==> src/rtl/lsu_pkg.sv <==
// Shared definitions for the load/store unit.
//   - RV32I load/store funct3 encodings
//   - FSM state encoding (3-bit) and the state enum built on it
//   - Fault cause enum, kept for a future cause output
//   - Legality helper for funct3 by access direction
package lsu_pkg;

  localparam logic [2:0] F3_B  = 3'b000;
  localparam logic [2:0] F3_H  = 3'b001;
  localparam logic [2:0] F3_W  = 3'b010;
  localparam logic [2:0] F3_BU = 3'b100;
  localparam logic [2:0] F3_HU = 3'b101;

  localparam logic [2:0] ST_IDLE   = 3'd0;
  localparam logic [2:0] ST_LOAD   = 3'd1;
  localparam logic [2:0] ST_RMW_RD = 3'd2;
  localparam logic [2:0] ST_WRITE  = 3'd3;
  localparam logic [2:0] ST_RESP   = 3'd4;

  typedef enum logic [2:0] {
    IDLE   = ST_IDLE,
    LOAD   = ST_LOAD,
    RMW_RD = ST_RMW_RD,
    WRITE  = ST_WRITE,
    RESP   = ST_RESP
  } lsu_state_t;

  typedef enum logic [1:0] {
    FAULT_NONE,
    FAULT_RANGE,
    FAULT_MISALIGN,
    FAULT_ILLEGAL
  } lsu_fault_t;

  // Stores only have byte/half/word; loads additionally have the unsigned forms.
  function automatic logic f3Legal(input logic isStore, input logic [2:0] f3);
    if (isStore) return (f3 == F3_B) || (f3 == F3_H) || (f3 == F3_W);
    return (f3 == F3_B) || (f3 == F3_H) || (f3 == F3_W) ||
           (f3 == F3_BU) || (f3 == F3_HU);
  endfunction

endpackage

==> src/rtl/lsu_byte_lane.sv <==
// Combinational byte-lane logic for the load/store unit.
//   funct3     : access size/signedness of the captured request
//   rdata      : word read from memory, byte 0 = byte at the request address
//   wdata      : store data (low bytes used for SB/SH)
//   loadData   : extracted and sign/zero-extended load result
//   mergedData : read word with the low byte/halfword replaced by store data
module lsu_byte_lane
  import lsu_pkg::*;
(
  input  logic [2:0]  funct3,
  input  logic [31:0] rdata,
  input  logic [31:0] wdata,
  output logic [31:0] loadData,
  output logic [31:0] mergedData
);

  logic signed [7:0]  rdByte;
  logic signed [15:0] rdHalf;

  assign rdByte = signed'(rdata[7:0]);
  assign rdHalf = signed'(rdata[15:0]);

  always_comb begin
    loadData = rdata;
    case (funct3)
      F3_B:    loadData = 32'(rdByte);
      F3_BU:   loadData = {24'h0, rdata[7:0]};
      F3_H:    loadData = 32'(rdHalf);
      F3_HU:   loadData = {16'h0, rdata[15:0]};
      default: loadData = rdata;
    endcase
  end

  // Only funct3[1:0] matters for stores; the upper bytes keep the read value.
  always_comb begin
    mergedData = wdata;
    case (funct3[1:0])
      2'b00:   mergedData = {rdata[31:8], wdata[7:0]};
      2'b01:   mergedData = {rdata[31:16], wdata[15:0]};
      default: mergedData = wdata;
    endcase
  end

endmodule

==> src/rtl/load_store_unit.sv <==
// Load/store unit: initiator side of the core's data-memory port.
// Accepts one request at a time, checks it, then performs a load, a
// full-word store, or a read-modify-write for byte/halfword stores.
//   Clk, Rst          : clock (rising edge), asynchronous active-low reset
//   req_*             : request handshake and payload from execute stage
//   rsp_*             : one-cycle completion pulse with load data / fault
//   mem_*             : combinational-read, posedge-write data memory port
module load_store_unit
  import lsu_pkg::*;
#(
  parameter int MEM_BYTES        = 64,
  parameter bit ALLOW_MISALIGNED = 1'b1
) (
  input  logic        Clk,
  input  logic        Rst,
  input  logic        req_valid,
  output logic        req_ready,
  input  logic        req_store,
  input  logic [2:0]  req_funct3,
  input  logic [31:0] req_addr,
  input  logic [31:0] req_wdata,
  output logic        rsp_valid,
  output logic [31:0] rsp_rdata,
  output logic        rsp_fault,
  output logic [31:0] mem_addr,
  output logic [31:0] mem_wdata,
  output logic        mem_read,
  output logic        mem_write,
  input  logic [31:0] mem_rdata
);

  lsu_state_t  state;
  logic [31:0] addrQ;
  logic [2:0]  f3Q;
  logic [31:0] wordQ;
  logic        rspValidQ;
  logic [31:0] rspRdataQ;
  logic        rspFaultQ;
  logic [31:0] loadData;
  logic [31:0] mergedData;
  lsu_fault_t  reqCause;

  // The memory always touches 4 bytes, so the range check uses addr+4 for
  // every size; 33 bits keep addresses near 2^32 from wrapping into range.
  function automatic lsu_fault_t checkReq(input logic isStore, input logic [2:0] f3,
                                          input logic [31:0] addr);
    logic [32:0] endAddr;
    endAddr = {1'b0, addr} + 33'd4;
    if (!f3Legal(isStore, f3)) return FAULT_ILLEGAL;
    if (endAddr > 33'(MEM_BYTES)) return FAULT_RANGE;
    if (!ALLOW_MISALIGNED &&
        (((f3[1:0] == 2'b01) && addr[0]) ||
         ((f3[1:0] == 2'b10) && (addr[1:0] != 2'b00))))
      return FAULT_MISALIGN;
    return FAULT_NONE;
  endfunction

  assign reqCause = checkReq(req_store, req_funct3, req_addr);

  lsu_byte_lane uLane (
    .funct3     (f3Q),
    .rdata      (mem_rdata),
    .wdata      (wordQ),
    .loadData   (loadData),
    .mergedData (mergedData)
  );

  // wordQ starts as the store data and is overwritten with the merged word
  // in RMW_RD, so it is exactly what WRITE must present on mem_wdata.
  always_ff @(posedge Clk or negedge Rst) begin
    if (!Rst) begin
      state     <= IDLE;
      addrQ     <= '0;
      f3Q       <= '0;
      wordQ     <= '0;
      rspValidQ <= 1'b0;
      rspRdataQ <= '0;
      rspFaultQ <= 1'b0;
    end else begin
      rspValidQ <= 1'b0;
      case (state)
        IDLE: begin
          if (req_valid) begin
            addrQ <= req_addr;
            f3Q   <= req_funct3;
            wordQ <= req_wdata;
            if (reqCause != FAULT_NONE) begin
              state     <= RESP;
              rspValidQ <= 1'b1;
              rspFaultQ <= 1'b1;
              rspRdataQ <= '0;
            end else if (!req_store) begin
              state <= LOAD;
            end else if (req_funct3 == F3_W) begin
              state <= WRITE;
            end else begin
              state <= RMW_RD;
            end
          end
        end
        LOAD: begin
          rspRdataQ <= loadData;
          rspFaultQ <= 1'b0;
          rspValidQ <= 1'b1;
          state     <= RESP;
        end
        RMW_RD: begin
          wordQ <= mergedData;
          state <= WRITE;
        end
        WRITE: begin
          rspRdataQ <= '0;
          rspFaultQ <= 1'b0;
          rspValidQ <= 1'b1;
          state     <= RESP;
        end
        RESP: state <= IDLE;
        default: state <= IDLE;
      endcase
    end
  end

  // Strobes decode the state register alone; an asynchronous reset in WRITE
  // therefore removes mem_write before the next edge.
  assign mem_read  = (state == LOAD) || (state == RMW_RD);
  assign mem_write = (state == WRITE);
  assign mem_addr  = addrQ;
  assign mem_wdata = wordQ;
  assign req_ready = (state == IDLE);
  assign rsp_valid = rspValidQ;
  assign rsp_rdata = rspRdataQ;
  assign rsp_fault = rspFaultQ;

endmodule

==> config.mk <==
export PLATFORM = asap7
export DESIGN_NAME = load_store_unit
export DESIGN_NICKNAME = d
export VERILOG_FILES = /design/src/rtl/lsu_pkg.sv /design/src/rtl/lsu_byte_lane.sv /design/src/rtl/load_store_unit.sv
export SDC_FILE = /design/constraint.sdc
export NUM_CORES = 1
export LEC_CHECK = 0
export BUFFER_PORTS_ARGS = -buffer_cell BUFx2_ASAP7_75t_R
export CORE_MARGIN = 2
export CORE_UTILIZATION = 49
export CORNER = TC
export CTS_CLUSTER_DIAMETER = 15
export DETAILED_ROUTE_END_ITERATION = 6
export HOLD_SLACK_MARGIN = 2.0
export PLACE_DENSITY = 0.79
export SYNTH_ARGS = -nofsm -noshare
export SYNTH_HDL_FRONTEND = slang
export SYNTH_SLANG_ARGS = --single-unit
==> constraint.sdc <==
# times in ps, capacitances in fF
create_clock -name Clk -period 350 [get_ports Clk]
set_clock_uncertainty 20 [all_clocks]
set_input_delay 17.5 -clock Clk [delete_from_list [all_inputs] [get_ports Clk]]
set_output_delay 17.5 -clock Clk [all_outputs]
set_load 1 [all_outputs]
==> results of run 1 <==
## metal layers
metal | GRT usage | vias to the layer above | share of wire
M3 | 0.224 | 789 | 0.51
M5 | 0.0312 | 2 | 0.045
M2 | 0.217 | 4913 | 0.31
M7 | 0 | - | 0
M1 | - | 3511 | -
M6 | 0 | 0 | 0
M4 | 0.0379 | 128 | 0.13
## worst max-delay path by stage
stage                              start                         to  slack, ps  cells past startpoint
floorplan           state[2]$_DFFE_PN0P_  rsp_rdata[10]$_DFFE_PN0P_        -27                     10
global placement             req_addr[3]  rsp_rdata[12]$_DFFE_PN0P_        -43                      9
detailed placement           req_addr[3]   rsp_rdata[6]$_DFFE_PN0P_        -48                      9
CTS                 state[2]$_DFFE_PN0P_  rsp_rdata[10]$_DFFE_PN0P_        0.4                      8
global route        state[2]$_DFFE_PN0P_  rsp_rdata[11]$_DFFE_PN0P_        -10                      8
finish              state[2]$_DFFE_PN0P_  rsp_rdata[15]$_DFFE_PN0P_          1                      8
## worst reg2reg max path, stage delays in order (launching register included)
cell and delay [ps]:
DFFASRHQNx1_ASAP7_75t_R 65, AND3x2_ASAP7_75t_R 35, INVx2_ASAP7_75t_R 9, AO221x1_ASAP7_75t_R 31, AO221x1_ASAP7_75t_R 32, OR5x1_ASAP7_75t_R 43
OR3x2_ASAP7_75t_R 45, BUFx3_ASAP7_75t_R 33, OAI21x1_ASAP7_75t_R 15
## logic make-up after synthesis
logic type | Yosys count
AOI/OAI and AO/OA | 215
and+or+nand+nor | 203
buffers and inverters | 169
DFF | 104
xor gates and xnor gates | 11
other | 1
## timing repair
action / 4_1_cts / 5_1_grt
endpoints found under the setup margin: 56 / 40
hold buffers: 231 / 63
resized for setup: 7 / 4
hold endpoints to repair: 146 / 53
setup buffers: 2 / 2
cloned: 0 / 1
## sequential cells by signal (all words and copies together) (netlist names)
register,count
state,3
f3Q,3
rsp_fault,1
mem_wdata,32
rsp_rdata,32
mem_addr,32
rsp_valid,1
## layout by cell type, fill, tap and decap left out, types with 7 or more instances in the layout
cell type                synthesis  final
AND2x2_ASAP7_75t_R              33     32
OR5x1_ASAP7_75t_R                9      9
AND4x1_ASAP7_75t_R              19     18
BUFx2_ASAP7_75t_R               41    496
AOI21x1_ASAP7_75t_R              7      7
AND3x1_ASAP7_75t_R              59     58
BUFx3_ASAP7_75t_R                0     63
OAI21x1_ASAP7_75t_R             42     42
NOR2x1_ASAP7_75t_R              20     20
BUFx4_ASAP7_75t_R                0      9
OA21x2_ASAP7_75t_R              36     36
BUFx6f_ASAP7_75t_R               2      9
INVx1_ASAP7_75t_R              123    122
TIEHIx1_ASAP7_75t_R              1    104
NAND2x1_ASAP7_75t_R             35     35
DFFASRHQNx1_ASAP7_75t_R        104    104
OR3x1_ASAP7_75t_R                8      7
XOR2x2_ASAP7_75t_R               9      9
OA22x2_ASAP7_75t_R               8      8
AO21x1_ASAP7_75t_R             114    114
## report_power, final
part           total [mW]  internal (mW)  switching (mW)
sequential          0.316          0.297          0.0189
combinational       0.310          0.165           0.145
clock               0.198         0.0673           0.131
## stage by stage
stage | cells | cell area (µm²) | power (mW) | utilization | setup WS [ps]
final | 1447 | 140 | 0.825 | 0.764 | 0.976
after global routing | 1447 | 140 | 0.853 | 0.764 | -9.71
after CTS | 1381 | 135 | 0.805 | 0.737 | 0.354
after detailed placement | 1132 | 116 | 0.559 | 0.633 | -47.9
after global placement | 1132 | 116 | 0.556 | 0.633 | -43.4
after floorplan | 806 | 96.1 | 0.462 | - | -26.9
## layout make-up
| cell class | count | area (µm²) | share of cell area |
|---|---|---|---|
| Clock buffer | 10 | 1.09 | 0.00779 |
| Clock inverter | 6 | 0.816 | 0.00582 |
| Inverter | 123 | 5.39 | 0.0384 |
| Multi-Input combinational cell | 429 | 42.7 | 0.304 |
| Sequential cell | 104 | 39.4 | 0.281 |
| Tap cell | 100 | 2.92 | 0.0208 |
| Tie cell | 104 | 4.55 | 0.0324 |
| Timing Repair Buffer | 571 | 43.4 | 0.309 |
==> flow_summary_export.csv, run 1 <==
group,metric,value,unit
status,run_status,"finished clean",
synth,post_synth_inst_count,703,
min_path,hp-start,"mem_rdata[1]",
synth,yosys.area.top_type,"DFFASRHQNx1_ASAP7_75t_R",
die,horizontal_die_dimension,17.7,µm
sta,fin_tns_setup,0,ps
worst_setup_path,critical_path.most_common_cell,"AO221x1_ASAP7_75t_R",
worst_setup_path,cp_slowest_stage_delay,65,ps
flow_run,timing.max_cap.violations,0,
min_path,timing.hold.worst_path_depth,7,
sta,hold_viol_final,0,
worst_setup_path,worst_setup_path_start_kind,"flop",
clock_tree,clk_latency,69,ps
worst_setup_path,critical_path_required,379,ps
synth,synth-adder-area-share,0,
synth,synthTopCellsByCount,"INVx1_ASAP7_75t_R, AO21x1_ASAP7_75t_R, DFFASRHQNx1_ASAP7_75t_R",
power,p_leak,111,nW
synth,seq_area_frac_synth,0.431,
die,floorplan.die_area,312,µm²
synth,synth_warnings,1,
sta,report.final.slew_viol_count,0,
sta,holdWs,4.01,ps
clock_tree,cts_htree_levels,3,
synth,syn-mean-instance-area,0.130,µm²
sta,timing.final.setup_violations,0,
cells_and_area,final.fill_count,808,
detailed_routing,detailedRoute.firstPassIterationCount,4,
synth,ys_seq_elements,104,
grt,grt_first_pass_wirelength,4.25,mm
clock_tree,tritoncts,"done",
power,p_per_area,5880,mW/mm²
sta,rsz0062_at_grt,"true",
worst_setup_path,critical_path.reg2reg.startpoint,"state[2]$_DFFE_PN0P_",
synth,yosys.area_share.xor_xnor,0.0193,
worst_setup_path,setup.worst_path.end_class,"flop",
worst_setup_path,timing.critical_path.cells,"AND3x2 > INVx2 > AO221x1 > AO221x1 > OR5x1 > OR3x2 > BUFx3 > OAI21x1",
grt,first_global_vias,8442,
cells_and_area,diodes,0,
clock_tree,tritoncts_buffer_count,9,
worst_setup_path,crit_fanout,7,
sta,final_period_minus_worst_setup_slack,349,ps
detailed_routing,m2_length,900,µm
sta,fmaxAchievable,2870,MHz
synth,netlist_area,91.5,µm²
worst_setup_path,number_of_cells_on_the_worst_reg_to_reg_path,8,
synth,synthDominantCellAreaShare,0.431,
power,max-vdd-ir-drop,2.35,mV
detailed_routing,detailedRoute.firstIterationViolations,226,
worst_setup_path,r2r_setup_slack,1,ps
die,fp.coreArea,184,µm²
sta,transition_time_at_the_pin_with_the_least_slew_margin,226,ps
die,number_of_placement_rows,50,
worst_setup_path,cp_num_buf_inv,2,
synth,synth.lib_cells_used.distinct,31,
detailed_routing,post-route-drc-count,0,
die,die-height,17.7,µm
die,floorplan.io_pins,204,
synth,post_synth_and_or_nand_nor_area_fraction,0.209,
grt,grt.overflow.total,0,
min_path,timing.hold.worst_endpoint,"rsp_rdata[1]$_DFFE_PN0P_",
detailed_routing,post_drt_wl_per_cell,2.02,µm
cells_and_area,design.final.nets,1445,
grt,grt_max_degree,46,
synth,ys.flop_type,"DFFASRHQNx1_ASAP7_75t_R",
placement,gpl.final_weighted_congestion,0.568,
synth,yosys.cell_count.top_type,"INVx1_ASAP7_75t_R",
clock_tree,tritoncts_num_sinks,104,
grt,global_route.usage.total,0.105,
worst_setup_path,crit_path_top_delay_cell,"DFFASRHQNx1_ASAP7_75t_R",
cells_and_area,final_layout_size_suffix_gt1_frac,0.511,
worst_setup_path,critical_path.top_delay_family,"simple AND/OR/NAND/NOR gates",
synth,synth_compound_area_frac,0.237,
detailed_routing,m3_wirelength,1.50,mm
detailed_routing,total_wirelength,2.93,mm
placement,dp_hpwl,1.86,mm
placement,placement.io_buffers,203,
cells_and_area,area.growth.synth_to_final,53.3,%
min_path,min_path_type,"input port to flop",
detailed_routing,via_per_inst,6.46,
sta,relSlewSlack,0.295,
clock_tree,clock_tree.buffer_depth,2,
clock_tree,path_clk_slew,34,ps
worst_setup_path,timing.rr.end,"rsp_rdata[15]$_DFFE_PN0P_",
detailed_routing,drtAntennaViolNets,0,
worst_setup_path,worst_ep_arrival_time,378,ps
die,floorplan.initialDensity,0.498,
worst_setup_path,timing.setup.critical_path_class,"flop to flop",
synth,synth_comb_area_leader,"compound AO/OA/AOI/OAI gates",
detailed_routing,routed-wl-m4,392,µm
detailed_routing,vias,9343,
synth,synth.top_cells.by_area,"DFFASRHQNx1_ASAP7_75t_R, AO21x1_ASAP7_75t_R, INVx1_ASAP7_75t_R",
synth,ys_async_sr_fraction,1.00,
sta,layout_worst_path_cycle_share,0.997,
clock_tree,ctsRootBufferMaster,"BUFx4_ASAP7_75t_R",
(Power assumes the default switching activity.)
==> inputs of run 2 (changes only) <==
--- a/config.mk
+++ b/config.mk
@@ -7,12 +7,14 @@
 export LEC_CHECK = 0
 export BUFFER_PORTS_ARGS = -buffer_cell BUFx2_ASAP7_75t_R
 export CORE_MARGIN = 2
-export CORE_UTILIZATION = 49
+export CORE_UTILIZATION = 50
 export CORNER = TC
 export CTS_CLUSTER_DIAMETER = 15
 export DETAILED_ROUTE_END_ITERATION = 6
 export HOLD_SLACK_MARGIN = 2.0
-export PLACE_DENSITY = 0.79
+export PLACE_DENSITY = 0.8
 export SYNTH_ARGS = -nofsm -noshare
 export SYNTH_HDL_FRONTEND = slang
+export SYNTH_HIERARCHICAL = 1
+export SYNTH_MINIMUM_KEEP_SIZE = 0
 export SYNTH_SLANG_ARGS = --single-unit
==> flow_summary_export.csv, run 2 <==
group,metric,value,unit
sta,setup_slack,-1.09,ps
synth,synth.top_cells.by_area,"DFFASRHQNx1_ASAP7_75t_R, AO21x1_ASAP7_75t_R, INVx1_ASAP7_75t_R",
synth,post_synth_inst_count,780,
sta,rsz0062_at_grt,"true",
clock_tree,clock_tree.buffer_depth,2,
placement,gpl.final_weighted_congestion,0.571,
power,p_leak,123,nW
detailed_routing,m3_wirelength,1.67,mm
die,horizontal_die_dimension,18.2,µm
power,p_comb_frac,0.401,
die,floorplan.io_pins,204,
synth,post_synth_and_or_nand_nor_area_fraction,0.187,
cells_and_area,final-seq-area,39.4,µm²
die,number_of_placement_rows,52,
synth,synthTopCellsByCount,"INVx1_ASAP7_75t_R, DFFASRHQNx1_ASAP7_75t_R, AO21x1_ASAP7_75t_R",
worst_setup_path,r2r_setup_slack,-1,ps
cells_and_area,finalCoreUtilization,0.771,
sta,timing.final.setup_violations,7,
cells_and_area,final.fill_count,871,
synth,synth_warnings,33,
sta,layout_worst_path_cycle_share,1.00,
cells_and_area,commonest_non_fill_non_tap_cells_in_the_layout,"BUFx2_ASAP7_75t_R, INVx1_ASAP7_75t_R, DFFASRHQNx1_ASAP7_75t_R, TIEHIx1_ASAP7_75t_R, BUFx3_ASAP7_75t_R",
min_path,min_path_type,"input port to flop",
sta,transition_time_at_the_pin_with_the_least_slew_margin,192,ps
detailed_routing,m2_length,988,µm
cells_and_area,design.final.nets,1556,
grt,global_route.usage.total,0.106,
placement,placement.io_buffers,203,
cells_and_area,multiInputGateArea,49.9,µm²
sta,relSlewSlack,0.401,
cells_and_area,layout.cells.non_filler,1562,
die,floorplan.initialDensity,0.511,
worst_setup_path,critical_path_required,378,ps
die,floorplan.die_area,333,µm²
grt,grt.overflow.total,0,
power,power.share.sequential,0.364,
power,p_clk_frac,0.235,
worst_setup_path,setup.worst_path.end_class,"flop",
worst_setup_path,crit_fanout,8,
sta,fmaxAchievable,2850,MHz
detailed_routing,detailedRoute.firstIterationViolations,272,
clock_tree,clk_latency,68,ps
power,intPower,563,µW
synth,synth_comb_area_leader,"compound AO/OA/AOI/OAI gates",
cells_and_area,area.growth.synth_to_final,50.9,%
cells_and_area,diodes,0,
grt,grt_max_degree,74,
clock_tree,tritoncts_num_sinks,104,
sta,report.final.slew_viol_count,0,
synth,netlist_area,101,µm²
detailed_routing,post_drt_wl_per_cell,2.09,µm
placement,dp_hpwl,2.09,mm
die,fp.coreArea,199,µm²
sta,hold_viol_final,0,
synth,ys.flop_type,"DFFASRHQNx1_ASAP7_75t_R",
power,net_switching_power_of_the_design,316,µW
placement,placedCellCount,1211,
power,sw_frac_of_total,0.359,
sta,fin_tns_setup,-4.79,ps
clock_tree,tritoncts,"done",
status,run_status,"finished with violations",
synth,ys_async_sr_fraction,1.00,
synth,synthDominantCellAreaShare,0.389,
worst_setup_path,timing.setup.critical_path_class,"flop to flop",
synth,synth_compound_area_frac,0.285,
power,max-vdd-ir-drop,2.21,mV
worst_setup_path,worst_ep_arrival_time,379,ps
clock_tree,cts_htree_levels,3,
detailed_routing,vias,10200,
clock_tree,path_clk_slew,31,ps
synth,synth-adder-area-share,0,
die,die-height,18.2,µm
detailed_routing,routed-wl-m4,436,µm
status,violated_checks,"setup timing",
detailed_routing,post-route-drc-count,0,
synth,yosys.area.top_type,"DFFASRHQNx1_ASAP7_75t_R",
synth,ys_seq_elements,104,
grt,grt_first_pass_wirelength,4.68,mm
cells_and_area,layout_commonest_cell,"BUFx2_ASAP7_75t_R",
cells_and_area,final_layout_size_suffix_gt1_frac,0.527,
clock_tree,tritoncts_buffer_count,9,
grt,first_global_vias,9084,
flow_run,timing.max_cap.violations,0,
worst_setup_path,worst_setup_path_start_kind,"flop",
detailed_routing,total_wirelength,3.27,mm
synth,seq_area_frac_synth,0.389,
power,p_per_area,5740,mW/mm²
synth,syn-mean-instance-area,0.130,µm²
synth,yosys.cell_count.top_type,"INVx1_ASAP7_75t_R",
synth,yosys.area_share.xor_xnor,0.0174,
detailed_routing,via_per_inst,6.55,
detailed_routing,drtAntennaViolNets,0,
detailed_routing,detailedRoute.firstPassIterationCount,4,
clock_tree,ctsRootBufferMaster,"BUFx4_ASAP7_75t_R",
sta,final_period_minus_worst_setup_slack,351,ps
synth,synth.lib_cells_used.distinct,42,
[run 2: cell families (layout without fill, tap and decap cells)]
logic type | count (synthesis) | count (layout)
buffers and inverters | 217 | 792
xor gates and xnor gates | 11 | 11
other | 1 | 104
DFF | 104 | 104
AOI/OAI and AO/OA | 251 | 251
and+or+nand+nor | 196 | 196
[run 2: stage by stage]
step                      setup slack (ps)  hold WS (ps)  power [mW]  cell area (µm²)
after floorplan                      -30.9         -23.7       0.505              106
after global placement               -52.5          13.7       0.595              126
after detailed placement             -54.5          13.9       0.598              126
after CTS                            0.149         -33.2       0.852              146
after global routing                 -6.65          1.76       0.907              153
final                                -1.09          3.98       0.878              153
[run 2: power by group through the flow]
| stage | Combinational, mW | Sequential, mW | Clock [mW] |
|---|---|---|---|
| 5_1_grt | 0.368 | 0.321 | 0.217 |
| 6_report | 0.352 | 0.320 | 0.206 |
| 3_5_place_dp | 0.271 | 0.327 | 0 |
| 2_1_floorplan | 0.181 | 0.324 | 0 |
| 3_3_place_gp | 0.269 | 0.326 | 0 |
| 4_1_cts | 0.326 | 0.318 | 0.207 |
[run 2: area by class of cell]
| cell class | instances | area share |
|---|---|---|
| Multi-Input combinational cell | 458 | 0.326 |
| Timing Repair Buffer | 625 | 0.312 |
| Sequential cell | 104 | 0.258 |
| Inverter | 151 | 0.0433 |
| Tie cell | 104 | 0.0297 |
| Tap cell | 104 | 0.0198 |
| Clock buffer | 13 | 0.00991 |
| Clock inverter | 3 | 0.00191 |
[run 2: per-layer routing]
metal	global-route usage	share of wire
M7	0	0
M2	0.219	0.30
M6	0	0
M5	0.0420	0.054
M4	0.0438	0.13
M3	0.216	0.51
[run 2: critical path, cell delays in order, from the launching register on]
cell                     delay, ps
DFFASRHQNx1_ASAP7_75t_R         67
AND3x2_ASAP7_75t_R              35
INVx2_ASAP7_75t_R                9
OR5x1_ASAP7_75t_R               38
OR5x1_ASAP7_75t_R               48
OR4x2_ASAP7_75t_R               65
BUFx6f_ASAP7_75t_R              32
OAI21x1_ASAP7_75t_R             14
[run 2: repair_timing]
action / in CTS / in global routing
endpoints found under the hold margin: 180 / 47
setup endpoints to repair: 0 / 37
resized for setup: 0 / 17
hold buffers: 248 / 83
setup buffers: 0 / 1
[run 2: final timing paths]
check,start,to,cells past startpoint
max in group asynchronous,Rst,mem_addr[0]$_DFFE_PN0P_,6
max,state[2]$_DFFE_PN0P_,rsp_rdata[16]$_DFFE_PN0P_,7
min,mem_rdata[12],rsp_rdata[12]$_DFFE_PN0P_,6
min reg2reg,rsp_rdata[19]$_DFFE_PN0P_,rsp_rdata[19]$_DFFE_PN0P_,1
min in group asynchronous,Rst,rsp_rdata[25]$_DFFE_PN0P_,5
max reg2reg,state[2]$_DFFE_PN0P_,rsp_rdata[16]$_DFFE_PN0P_,7
==> inputs of run 3 (changes only) <==
--- a/config.mk
+++ b/config.mk
@@ -5,6 +5,7 @@
 export SDC_FILE = /design/constraint.sdc
 export NUM_CORES = 1
 export LEC_CHECK = 0
+export ABC_AREA = 1
 export BUFFER_PORTS_ARGS = -buffer_cell BUFx2_ASAP7_75t_R
 export CORE_MARGIN = 2
 export CORE_UTILIZATION = 50
@@ -12,7 +13,7 @@
 export CTS_CLUSTER_DIAMETER = 15
 export DETAILED_ROUTE_END_ITERATION = 6
 export HOLD_SLACK_MARGIN = 2.0
-export PLACE_DENSITY = 0.8
+export PLACE_DENSITY = 0.79
 export SYNTH_ARGS = -nofsm -noshare
 export SYNTH_HDL_FRONTEND = slang
 export SYNTH_HIERARCHICAL = 1
==> flow_summary_export.csv, run 3 <==
group,metric,value,unit
worst_setup_path,worst_ep_arrival_time,298,ps
synth,synth-adder-area-share,0,
power,max-vdd-ir-drop,2.47,mV
cells_and_area,finalCoreUtilization,0.724,
cells_and_area,layout.cells.non_filler,1491,
synth,synthTopCellsByCount,"INVx1_ASAP7_75t_R, NAND2x1_ASAP7_75t_R, DFFASRHQNx1_ASAP7_75t_R",
sta,transition_time_at_the_pin_with_the_least_slew_margin,189,ps
grt,grt.overflow.total,0,
cells_and_area,final-seq-area,39.4,µm²
clock_tree,clk_latency,67,ps
clock_tree,clock_tree.buffer_depth,2,
detailed_routing,post-route-drc-count,0,
sta,hold_viol_final,0,
synth,synth.lib_cells_used.distinct,35,
worst_setup_path,number_of_cells_on_the_worst_reg_to_reg_path,13,
cells_and_area,diodes,0,
placement,gpl.final_weighted_congestion,0.552,
die,die-height,18.4,µm
placement,placement.io_buffers,203,
power,p_per_area,5790,mW/mm²
detailed_routing,detailedRoute.firstPassIterationCount,4,
cells_and_area,layout_commonest_cell,"BUFx2_ASAP7_75t_R",
die,number_of_placement_rows,52,
placement,placedCellCount,1240,
cells_and_area,commonest_non_fill_non_tap_cells_in_the_layout,"BUFx2_ASAP7_75t_R, INVx1_ASAP7_75t_R, NAND2x1_ASAP7_75t_R, DFFASRHQNx1_ASAP7_75t_R, TIEHIx1_ASAP7_75t_R",
clock_tree,tritoncts,"done",
detailed_routing,post_drt_wl_per_cell,1.89,µm
detailed_routing,total_wirelength,2.83,mm
placement,post_dp_cell_area,126,µm²
sta,relSlewSlack,0.409,
worst_setup_path,cp_num_buf_inv,4,
synth,ys_seq_elements,104,
grt,global_route.usage.total,0.0985,
synth,yosys.area.top_type,"DFFASRHQNx1_ASAP7_75t_R",
clock_tree,tritoncts_num_sinks,104,
die,floorplan.io_pins,204,
worst_setup_path,crit_fanout,27,
placement,dp_hpwl,2.00,mm
synth,ys_async_sr_fraction,1.00,
detailed_routing,vias,9227,
synth,post_synth_inst_count,832,
synth,yosys.cell_count.top_type,"INVx1_ASAP7_75t_R",
synth,post_synth_and_or_nand_nor_area_fraction,0.264,
sta,layout_worst_path_cycle_share,0.959,
synth,seq_area_frac_synth,0.382,
synth,synth_compound_area_frac,0.206,
grt,first_global_vias,8646,
die,floorplan.die_area,337,µm²
synth,syn-mean-instance-area,0.124,µm²
die,floorplan.initialDensity,0.514,
synth,netlist_area,103,µm²
cells_and_area,multiInputGateArea,50.8,µm²
cells_and_area,final_layout_size_suffix_gt1_frac,0.438,
worst_setup_path,timing.setup.critical_path_class,"flop to primary output",
synth,synth_warnings,33,
detailed_routing,drtAntennaViolNets,0,
cells_and_area,final.fill_count,1010,
sta,final_period_minus_worst_setup_slack,335,ps
sta,timing.final.setup_violations,0,
sta,rsz0062_at_grt,"false",
cells_and_area,final_area,145,µm²
die,horizontal_die_dimension,18.4,µm
sta,report.final.slew_viol_count,0,
worst_setup_path,timing.rr.end,"rsp_rdata[17]$_DFFE_PN0P_",
synth,yosys.area_share.xor_xnor,0.0222,
worst_setup_path,critical_path.top_delay_family,"buffers and inverters",
die,fp.coreArea,201,µm²
worst_setup_path,r2r_setup_slack,17,ps
worst_setup_path,timing.critical_path.cells,"BUFx3 > INVx1 > OR3x1 > BUFx4f > NAND2x1 > BUFx2",
cells_and_area,design.final.nets,1485,
cells_and_area,area.growth.synth_to_final,40.9,%
clock_tree,path_clk_slew,32,ps
worst_setup_path,worst_setup_path_start_kind,"flop",
grt,grt_max_degree,47,
worst_setup_path,setup.worst_path.end_class,"primary output",
worst_setup_path,critical_path.reg2reg.startpoint,"state[0]$_DFFE_PN0P_",
synth,synthDominantCellAreaShare,0.382,
flow_run,timing.max_cap.violations,0,
min_path,timing.hold.worst_endpoint,"mem_addr[28]$_DFFE_PN0P_",
status,run_status,"finished clean",
min_path,hp-start,"req_addr[28]",
worst_setup_path,cp_slowest_stage_delay,68,ps
worst_setup_path,critical_path_required,313,ps
min_path,min_path_type,"input port to flop",
grt,grt_first_pass_wirelength,4.40,mm
sta,fmaxAchievable,2980,MHz
detailed_routing,detailedRoute.firstIterationViolations,211,
synth,synth_comb_area_leader,"simple AND/OR/NAND/NOR gates",
min_path,timing.hold.worst_path_depth,5,
power,p_leak,110,nW
synth,synth.top_cells.by_area,"DFFASRHQNx1_ASAP7_75t_R, NAND2x1_ASAP7_75t_R, INVx1_ASAP7_75t_R",
synth,ys.flop_type,"DFFASRHQNx1_ASAP7_75t_R",
clock_tree,cts_htree_levels,3,
clock_tree,ctsRootBufferMaster,"BUFx4_ASAP7_75t_R",
worst_setup_path,crit_path_top_delay_cell,"DFFASRHQNx1_ASAP7_75t_R",
detailed_routing,via_per_inst,6.19,
clock_tree,tritoncts_buffer_count,9,
==> run 3: final cells by class <==
type | instances | area share
multi-input cells | 495 | 0.350
flip-flops and latches | 104 | 0.271
repair buffers | 494 | 0.261
inverters | 174 | 0.0529
tie cells | 104 | 0.0313
well taps | 104 | 0.0209
clock buffers | 11 | 0.00892
clock inverters | 5 | 0.00451
==> run 3: kinds of logic after synthesis <==
| family | after synthesis |
|---|---|
| DFF | 104 |
| xor gates and xnor gates | 14 |
| buffers and inverters | 232 |
| and+or+nand+nor | 279 |
| other | 1 |
| AOI/OAI and AO/OA | 202 |
==> run 3: per-layer routing <==
metal,share of wire,wire [µm],track usage,up-vias
M4,0.13,378,0.0339,107
M7,0,0,0,-
M3,0.51,1430,0.209,762
M1,-,-,-,3568
M2,0.33,921,0.211,4790
M5,0.034,97,0.0242,0
M6,0,0,0,0
==> run 3: power breakdown <==
part	switching [mW]	internal, mW
Sequential	0.00943	0.287
Clock	0.127	0.0760
Combinational	0.180	0.162
Total	0.317	0.526
==> run 3: how the worst max path moves through the flow <==
stage,from,end,depth (start not counted)
final,state[2]$_DFFE_PN0P_,mem_read,6
after global routing,state[2]$_DFFE_PN0P_,mem_read,6
after CTS,state[2]$_DFFE_PN0P_,mem_read,6
after detailed placement,req_addr[7],rsp_rdata[3]$_DFFE_PN0P_,14
after global placement,req_addr[7],rsp_rdata[4]$_DFFE_PN0P_,14
after floorplan,state[0]$_DFFE_PN0P_,rsp_valid$_DFF_PN0_,11
==> run 3: timing repair <==
action / in CTS / in global routing
endpoints found under the hold margin: 139 / 0
resized for setup: 0 / 7
setup endpoints to repair: 0 / 29
setup buffers: 0 / 3
hold buffers: 230 / 0
==> run 3: worst min-delay path, delay by kind of cell <==
| family | cells | cell delay, ps |
|---|---|---|
| simple gates | 1 | 16 |
| compound gates | 1 | 18 |
| buf+inv | 3 | 60 |
==> run 3: per-stage QoR <==
step	power, mW	setup WS (ps)	setup TNS (ps)	hold slack (ps)
global placement	0.594	-3.60	-45.6	15.7
finish	0.842	14.5	0	4.31
CTS	0.838	4.34	0	2.15
global route	0.871	2.08	0	2.40
floorplan	0.516	0.108	0	-23.7
detailed placement	0.597	-9.08	-157	17.0
